===== src/rtl/fetch_pkg.sv =====
// Shared types and constants for the instruction fetch unit.
// Holds the fetch FSM state encoding, the NOP word and the reset PC.
package fetch_pkg;

  typedef enum logic [2:0] {
    S_IDLE,
    S_REQ,
    S_WAIT,
    S_VALID,
    S_FAULT
  } fetch_state_t;

  localparam logic [31:0] NOP_INSTR        = 32'h0000_0013;
  localparam logic [31:0] RESET_PC_DEFAULT = 32'h0000_0000;

  function automatic logic is_misaligned(
    input logic [31:0] addr
  );
    return addr[1:0] != 2'b00;
  endfunction

endpackage


===== src/rtl/next_pc_sel.sv =====
// Next-PC selection for the fetch unit: JALR > branch/JAL > PC+4.
// Ports: PC, PCsrc, reg_jump, ImmExt, ALUResult in; next_pc, misaligned out.
import fetch_pkg::*;

module next_pc_sel (
  input  logic [31:0] PC,
  input  logic        PCsrc,
  input  logic        reg_jump,
  input  logic [31:0] ImmExt,
  input  logic [31:0] ALUResult,
  output logic [31:0] next_pc,
  output logic        misaligned
);

  always_comb begin
    next_pc = PC + 32'd4;
    priority case (1'b1)
      reg_jump: next_pc = ALUResult & 32'hFFFF_FFFE;
      PCsrc:    next_pc = PC + ImmExt;
      default:  next_pc = PC + 32'd4;
    endcase
  end

  assign misaligned = is_misaligned(next_pc);

endmodule


===== src/rtl/instr_fetch_unit.sv =====
// Instruction fetch unit: owns PC, fetches from variable-latency imem,
// hands instructions to decode with valid/ready, follows branch/JALR.
// Ports: clk, rst (sync, active-high); imem_req/imem_addr/imem_valid/
// imem_rdata to memory; Instr/PC/PCPlus4/instr_valid/instr_ready to
// decode; PCsrc/reg_jump/ImmExt/ALUResult from control; fetch_fault.
import fetch_pkg::*;

module instr_fetch_unit #(
  parameter logic [31:0] RESET_PC = RESET_PC_DEFAULT,
  parameter int          TIMEOUT  = 64,
  parameter int          TO_W     = 7
) (
  input  logic        clk,
  input  logic        rst,
  output logic        imem_req,
  output logic [31:0] imem_addr,
  input  logic        imem_valid,
  input  logic [31:0] imem_rdata,
  output logic [31:0] Instr,
  output logic [31:0] PC,
  output logic [31:0] PCPlus4,
  output logic        instr_valid,
  input  logic        instr_ready,
  input  logic        PCsrc,
  input  logic        reg_jump,
  input  logic [31:0] ImmExt,
  input  logic [31:0] ALUResult,
  output logic        fetch_fault
);

  localparam logic [TO_W-1:0] TO_LAST = TO_W'(TIMEOUT - 1);

  fetch_state_t    state;
  logic [TO_W-1:0] to_cnt;
  logic [31:0]     next_pc;
  logic            misaligned;

  next_pc_sel u_next_pc_sel (
    .PC        (PC),
    .PCsrc     (PCsrc),
    .reg_jump  (reg_jump),
    .ImmExt    (ImmExt),
    .ALUResult (ALUResult),
    .next_pc   (next_pc),
    .misaligned(misaligned)
  );

  assign imem_addr = PC;
  assign PCPlus4   = PC + 32'd4;

  // imem_req is registered: it is raised on every edge that
  // enters S_REQ and dropped on the edge that leaves it.
  always_ff @(posedge clk) begin
    if (rst) begin
      state       <= S_IDLE;
      PC          <= RESET_PC;
      Instr       <= NOP_INSTR;
      instr_valid <= 1'b0;
      fetch_fault <= 1'b0;
      to_cnt      <= '0;
      imem_req    <= 1'b0;
    end else begin
      unique case (state)
        S_IDLE: begin
          state    <= S_REQ;
          imem_req <= 1'b1;
        end
        S_REQ: begin
          state    <= S_WAIT;
          imem_req <= 1'b0;
          to_cnt   <= '0;
        end
        S_WAIT: begin
          if (imem_valid) begin
            Instr       <= imem_rdata;
            instr_valid <= 1'b1;
            state       <= S_VALID;
          end else if (to_cnt == TO_LAST) begin
            fetch_fault <= 1'b1;
            state       <= S_FAULT;
          end else begin
            to_cnt <= to_cnt + 1'b1;
          end
        end
        S_VALID: begin
          // Control inputs are only meaningful in the handshake cycle.
          if (instr_ready) begin
            instr_valid <= 1'b0;
            PC          <= next_pc;
            if (misaligned) begin
              fetch_fault <= 1'b1;
              state       <= S_FAULT;
            end else begin
              state    <= S_REQ;
              imem_req <= 1'b1;
            end
          end
        end
        S_FAULT: begin
          imem_req    <= 1'b0;
          instr_valid <= 1'b0;
        end
        default: begin
          state    <= S_IDLE;
          imem_req <= 1'b0;
        end
      endcase
    end
  end

endmodule


===== config.mk =====
export PLATFORM = ihp-sg13g2
export DESIGN_NAME = instr_fetch_unit
export DESIGN_NICKNAME = d
export VERILOG_FILES = /design/src/rtl/fetch_pkg.sv /design/src/rtl/next_pc_sel.sv /design/src/rtl/instr_fetch_unit.sv
export SDC_FILE = /design/constraint.sdc
export NUM_CORES = 1
export LEC_CHECK = 0
export ABC_AREA = 1
export BUFFER_PORTS_ARGS = -buffer_cell sg13g2_buf_2
export CORE_MARGIN = 20
export CORE_UTILIZATION = 42
export CTS_BUF_LIST = sg13g2_buf_8
export DETAILED_ROUTE_END_ITERATION = 8
export GPL_TIMING_DRIVEN = 0
export PLACE_DENSITY_LB_ADDON = 0.3
export SKIP_LAST_GASP = 1
export SYNTH_ARGS = -nofsm -noshare
export SYNTH_HDL_FRONTEND = slang
export SYNTH_SLANG_ARGS = --single-unit

===== constraint.sdc =====
create_clock -name clk -period 4.1 [get_ports clk]
set_input_delay 0.82 -clock clk [delete_from_list [all_inputs] [get_ports clk]]
set_output_delay 0.82 -clock clk [all_outputs]
set_load 0.05 [all_outputs]

==> results of run 1 <==
-- critical path, delay by kind of cell (launching register included) --
kind	cells	cell delay (ns)
xor+xnor	1	0.16
simple gates	22	1.74
buf+inv	14	0.73
flops	1	0.21
-- power by group --
part | switching, W | internal [W]
combinational | 0.000606 | 0.000282
clock | 0.000212 | 0.000304
sequential | 0.0000551 | 0.00117
-- path summary, 6_finish.rpt --
| kind | slack [ns] | startpoint | endpoint | depth (start not counted) |
|---|---|---|---|---|
| worst max-delay path | 0.19 | PC[3] | PCPlus4[30] | 37 |
| worst min-delay path | 0.28 | to_cnt[6] | to_cnt[6] | 2 |
| worst max register to register | 0.40 | PC[3] | PC[31] | 49 |
| worst min register to register | 0.28 | to_cnt[6] | to_cnt[6] | 2 |
-- state kept, by name (all words and copies together) (netlist names) --
| register | count |
|---|---|
| Instr | 32 |
| PC | 32 |
| to_cnt | 7 |
| state | 3 |
| fetch_fault | 1 |
| imem_req | 1 |
| instr_valid | 1 |
-- cells by family after synthesis --
group           Yosys count  synth area share [%]
other cells               1                0.0691
flops                    77                  35.9
simple gates            294                  23.2
buf+inv                 214                  13.4
xor+xnor                 36                  4.98
compound gates          238                  22.5
-- cell usage after synthesis, types with 3 or more instances --
| library cell | number |
|---|---|
| buf_8 | 3 |
| nor3_2 | 5 |
| nand2_1 | 128 |
| a21oi_1 | 120 |
| nor2_1 | 44 |
| dfrbpq_1 | 77 |
| nor3_1 | 11 |
| nand2b_1 | 46 |
| buf_1 | 63 |
| inv_1 | 127 |
| nand3_1 | 32 |
| buf_4 | 3 |
| inv_2 | 15 |
| nand2_2 | 8 |
| xor2_1 | 11 |
| xnor2_1 | 25 |
| o21ai_1 | 74 |
| a21o_1 | 19 |
| nor2_2 | 12 |
| a221oi_1 | 21 |
-- stage by stage --
stage               instances  utilization, %
CTS                      1277            58.1
floorplan                 936               -
detailed placement       1198            54.6
global placement         1164            53.6
finish                   1296            58.9
global route             1296            58.9
-- final cells by class --
| cell class | instances | area, sq um | area share, % |
|---|---|---|---|
| multi-input combinational | 568 | 5330 | 36.9 |
| sequential | 77 | 3780 | 26.2 |
| timing repair buffer | 341 | 2960 | 20.5 |
| inverter | 142 | 804 | 5.57 |
| buffer | 71 | 581 | 4.02 |
| tie | 77 | 559 | 3.87 |
| clock buffer | 17 | 401 | 2.78 |
| clock inverter | 3 | 16.3 | 0.113 |
-- layer usage --
metal | part of all wire, % | global-route usage, % | wire length (um)
Metal5 | 0 | 0 | 0
Metal4 | 4.6 | 0.593 | 1440
Metal3 | 44 | 16.4 | 13900
Metal2 | 51 | 25.9 | 16000
-- timing repair --
| action | 4_1_cts | 5_1_grt |
|---|---|---|
| setup buffers | 59 | 43 |
| gates cloned | 0 | 0 |
| setup endpoints to repair | 3 | 9 |
| pin swaps | 12 | 16 |
| hold buffers | 0 | 0 |
| resized for setup | 5 | 13 |
==> flow_metrics.env, run 1 <==
export IMPL_worstSetupPathType="reg -> out"
export IMPL_final_cell_mix="buf_2, buf_1, inv_1, nand2_1, a21oi_1"
export IMPL_worstSetupStartpointType="register"
export IMPL_drv_fanout=1
export IMPL_synth_top_cell_by_area="dfrbpq_1"
export IMPL_netlist_area_sq_mm=0.0105
export IMPL_std_cell_rows=41
export IMPL_ant_nets=0
export IMPL_fmax_ghz=0.256
export IMPL_detail_route_first_pass_iterations=4
export IMPL_htree_levels=4
export IMPL_clock_latency_ns=0.23
export IMPL_routed_wirelength_um=31400
export IMPL_synth_cell_type_count=30
export IMPL_final_area_sq_mm=0.0144
export IMPL_cp_data_arrival_time_ns=3.09
export IMPL_routed_via_density=5.31
export IMPL_grt_first_pass_wirelength_um=46000
export IMPL_first_global_vias=6720
export IMPL_drv_slew=0
export IMPL_io_buffers=228
export IMPL_cp_end_kind="output pin"
export IMPL_cts_tree="built"
export IMPL_vias=6886
export IMPL_drtIter0Drc=378
export IMPL_relSlewSlack_pct=89.1
export IMPL_yosysWarnings=1
export IMPL_clkSlewWorstSetupHoldPaths_ns=0.03
export IMPL_place_congestion=0.584
export IMPL_powerDensity_mw_per_mm2=182
export IMPL_cp_slowest_cell="dfrbpq_2"
export IMPL_start_util_pct=42.9
export IMPL_worstPathRequired_ns=3.28
export IMPL_violations="fanout limit"
export IMPL_grt_overflow=0
export IMPL_track_usage_pct=10.4
export IMPL_worstMarginPinSlew_ns=0.272
export IMPL_hold_viol=0
export IMPL_max_stage_delay_ns=0.21
export IMPL_syn2layout_area_growth_pct=37.4
export IMPL_fin_ws_ns=0.188
export IMPL_die_w_um=198
export IMPL_ys_ff_latch=77
export IMPL_tns_ns=0
export IMPL_hp_class="reg -> reg"
export IMPL_antenna_found_initial=0
export IMPL_seq_area_frac_synth_pct=35.9
export IMPL_dieArea_sq_mm=0.0392
export IMPL_place_worst_setup_slack_ns=0.0561
export IMPL_syn_inst=860
export IMPL_synth_ff_type="dfrbpq_1"
export IMPL_cap_violations=0
export IMPL_coreArea_sq_mm=0.0245
export IMPL_final_common_cell="buf_2"
export IMPL_taps=0
export IMPL_finalCritPeriodShare_pct=95.4
export IMPL_grt_max_degree=17
export IMPL_dieHeight_um=198
export IMPL_hold_slack_ns=0.282
export IMPL_p_leak_nw=699
export IMPL_synth_top_area_share_pct=35.9
export IMPL_root_buffer="buf_8"
export IMPL_fin_skew_ns=0.00380
export IMPL_synth_area_leaders="dfrbpq_1, a21oi_1, nand2_1, inv_1, o21ai_1"
export IMPL_postPlaceCellArea_sq_mm=0.0134
export IMPL_drive_above_1_share_pct=23.3
export IMPL_status="finished with violations"
export IMPL_fillers=1431
export IMPL_ir_drop_uv=3680
export IMPL_diodes=0
export IMPL_nNetsFinal=1397
export IMPL_avgSynthCellArea_sq_um=12.2
export IMPL_crit_path_max_fanout=5
export IMPL_drc_errors=0
export IMPL_wl_per_cell_um=24.2
export IMPL_clk_path_buf_depth=2
export IMPL_post_dp_hpwl_um=24800
export IMPL_cts_sinks=77
export IMPL_rsz0062_at_grt="yes"
export IMPL_num_io_pins=233
export IMPL_setup_viol=0
export IMPL_power_total_w=0.00263
export IMPL_cts_buffers=17
export IMPL_final_min_clock_period_ns=3.91
Power figures use the tool's default switching activity.
==> run 2, diff against run 1 <==
--- a/config.mk
+++ b/config.mk
@@ -8,7 +8,7 @@
 export ABC_AREA = 1
 export BUFFER_PORTS_ARGS = -buffer_cell sg13g2_buf_2
 export CORE_MARGIN = 20
-export CORE_UTILIZATION = 42
+export CORE_UTILIZATION = 48
 export CTS_BUF_LIST = sg13g2_buf_8
 export DETAILED_ROUTE_END_ITERATION = 8
 export GPL_TIMING_DRIVEN = 0
==> run 2 against run 1 <==
The flow still finishes with violations (fanout limit). Via count decreased by 5.6%. Critical path depth is 1 lower. Non-clock buffer count shrank 54. Design area decreased by 3.0%. Final cell count fell by 4.2%. Global-route usage rose by 0.24 points. Combinational power is 2.4% lower. Sequential share of layout area is 0.81 points higher. Sequential cell count did not move. Register-to-register slack better by 0.54 ns. Clock skew is essentially flat. Worst setup slack lost 0.067 ns. Highest routed layer is now Metal5.
==> flow_metrics.env, run 2 (synthesis gave the netlist of run 1 again) <==
export IMPL_status="finished with violations"
export IMPL_violations="fanout limit"
export IMPL_drv_slew=0
export IMPL_nNetsFinal=1343
export IMPL_detail_route_first_pass_iterations=5
export IMPL_dieArea_sq_mm=0.0353
export IMPL_die_w_um=188
export IMPL_ant_nets=0
export IMPL_first_global_vias=6347
export IMPL_place_worst_setup_slack_ns=0.117
export IMPL_routed_via_density=5.24
export IMPL_wl_metal2_um=15500
export IMPL_clkSlewWorstSetupHoldPaths_ns=0.03
export IMPL_crit_path_max_fanout=5
export IMPL_hold_viol=0
export IMPL_reg_top3="Instr x32, PC x32, to_cnt x7"
export IMPL_io_buffers=228
export IMPL_track_usage_pct=10.7
export IMPL_start_util_pct=49.6
export IMPL_grt_first_pass_wirelength_um=43000
export IMPL_cp_data_arrival_time_ns=3.16
export IMPL_drv_fanout=1
export IMPL_cp_slowest_cell="xnor2_1"
export IMPL_coreArea_sq_mm=0.0212
export IMPL_fin_skew_ns=0.00402
export IMPL_cts_buffers=17
export IMPL_worstMarginPinSlew_ns=0.239
export IMPL_final_common_cell="buf_2"
export IMPL_postLayoutCoreUtil_pct=66.1
export IMPL_routed_wirelength_um=28900
export IMPL_std_cell_rows=38
export IMPL_num_io_pins=233
export IMPL_final_area_sq_mm=0.0140
export IMPL_wl_per_cell_um=23.2
export IMPL_root_buffer="buf_8"
export IMPL_p_leak_nw=518
export IMPL_postPlaceCellArea_sq_mm=0.0134
export IMPL_finalCritPeriodShare_pct=97.0
export IMPL_final_min_clock_period_ns=3.98
export IMPL_taps=0
export IMPL_dieHeight_um=188
export IMPL_vias=6502
export IMPL_syn2layout_area_growth_pct=33.3
export IMPL_antenna_found_initial=0
export IMPL_cts_tree="built"
export IMPL_fillers=1193
export IMPL_ir_drop_uv=3520
export IMPL_worstSetupPathType="reg -> out"
export IMPL_clk_path_buf_depth=2
export IMPL_hp_class="reg -> reg"
export IMPL_post_dp_hpwl_um=24000
export IMPL_cap_violations=0
export IMPL_wl_metal4_um=953
export IMPL_setup_viol=0
export IMPL_place_congestion=0.589
export IMPL_drc_errors=0
export IMPL_wl_metal3_um=12400
export IMPL_diodes=0
export IMPL_grt_overflow=0
export IMPL_fmax_ghz=0.251
export IMPL_worstPathRequired_ns=3.28
export IMPL_htree_levels=4
export IMPL_final_cell_mix="buf_2, inv_1, nand2_1, buf_1, a21oi_1"
export IMPL_cp_end_kind="output pin"
export IMPL_max_stage_delay_ns=0.22
export IMPL_relSlewSlack_pct=90.5
export IMPL_postCtsHoldBufs=0
export IMPL_cts_sinks=77
export IMPL_clock_latency_ns=0.23
export IMPL_worstSetupStartpointType="register"
export IMPL_drtIter0Drc=407
export IMPL_grt_max_degree=17
export IMPL_drive_above_1_share_pct=24.0
export IMPL_fin_ws_ns=0.121
export IMPL_rsz0062_at_grt="yes"
export IMPL_powerDensity_mw_per_mm2=186
## run 2: cell count changes in the layout (fill, tap and decap cells not counted)
cell     delta
nand2_1     +1
buf_1      -54
buf_2       +2
inv_2       -2
a21oi_1     +1
nand2_2     -1
inv_1       +2
a21oi_2     -1
buf_8       -2
## run 2: critical path, delay by kind of cell (launching register included)
kind / cells / cell delay [ns]
buf+inv: 13 / 0.65
simple gates: 22 / 1.86
xor+xnor: 1 / 0.22
flops: 1 / 0.21
## run 2: worst paths after layout
kind	startpoint	to	slack, ns	cells past startpoint
min reg2reg	to_cnt[6]	to_cnt[6]	0.28	2
max reg2reg	PC[3]	PC[31]	0.94	40
max	PC[3]	PCPlus4[30]	0.12	36
min	to_cnt[6]	to_cnt[6]	0.28	2
## run 2: final cells by class
type	count	area [sq um]	area share (%)
plain buffers	71	581	4.15
clock buffers	17	401	2.87
clock inverters	3	16.3	0.117
inverters	142	800	5.72
multi-input cells	568	5320	38.0
flip-flops and latches	77	3780	27.0
tie cells	77	559	3.99
repair buffers	287	2540	18.2
## run 2: power by group
group          total, W  internal [W]  switching [W]
sequential      0.00122       0.00117      0.0000529
combinational  0.000866      0.000273       0.000592
clock          0.000517      0.000304       0.000213
total           0.00260       0.00174       0.000859
## run 2: layer usage
metal | global-route usage (%) | share of wire, % | vias to the layer above
Metal3 | 16.6 | 43 | 165
Metal5 | 0 | 0.0069 | -
Metal1 | - | - | 3493
Metal2 | 27.3 | 54 | 2842
Metal4 | 0 | 3.3 | 2
## run 2: what timing repair did
action | 4_1_cts | 5_1_grt
setup buffers | 8 | 17
pin swaps | 8 | 15
gates resized for setup | 6 | 4
setup endpoints to repair | 3 | 4
## run 2: stage by stage
stage                     TNS (ns)  total power [W]  cells  hold slack [ns]
after detailed placement         0          0.00209   1198            0.275
after global routing        -0.300          0.00272   1242            0.296
after global placement           0          0.00206   1164            0.268
final                            0          0.00260   1242            0.285
after CTS                        0          0.00261   1226            0.284
after floorplan                  0          0.00181    936            0.255
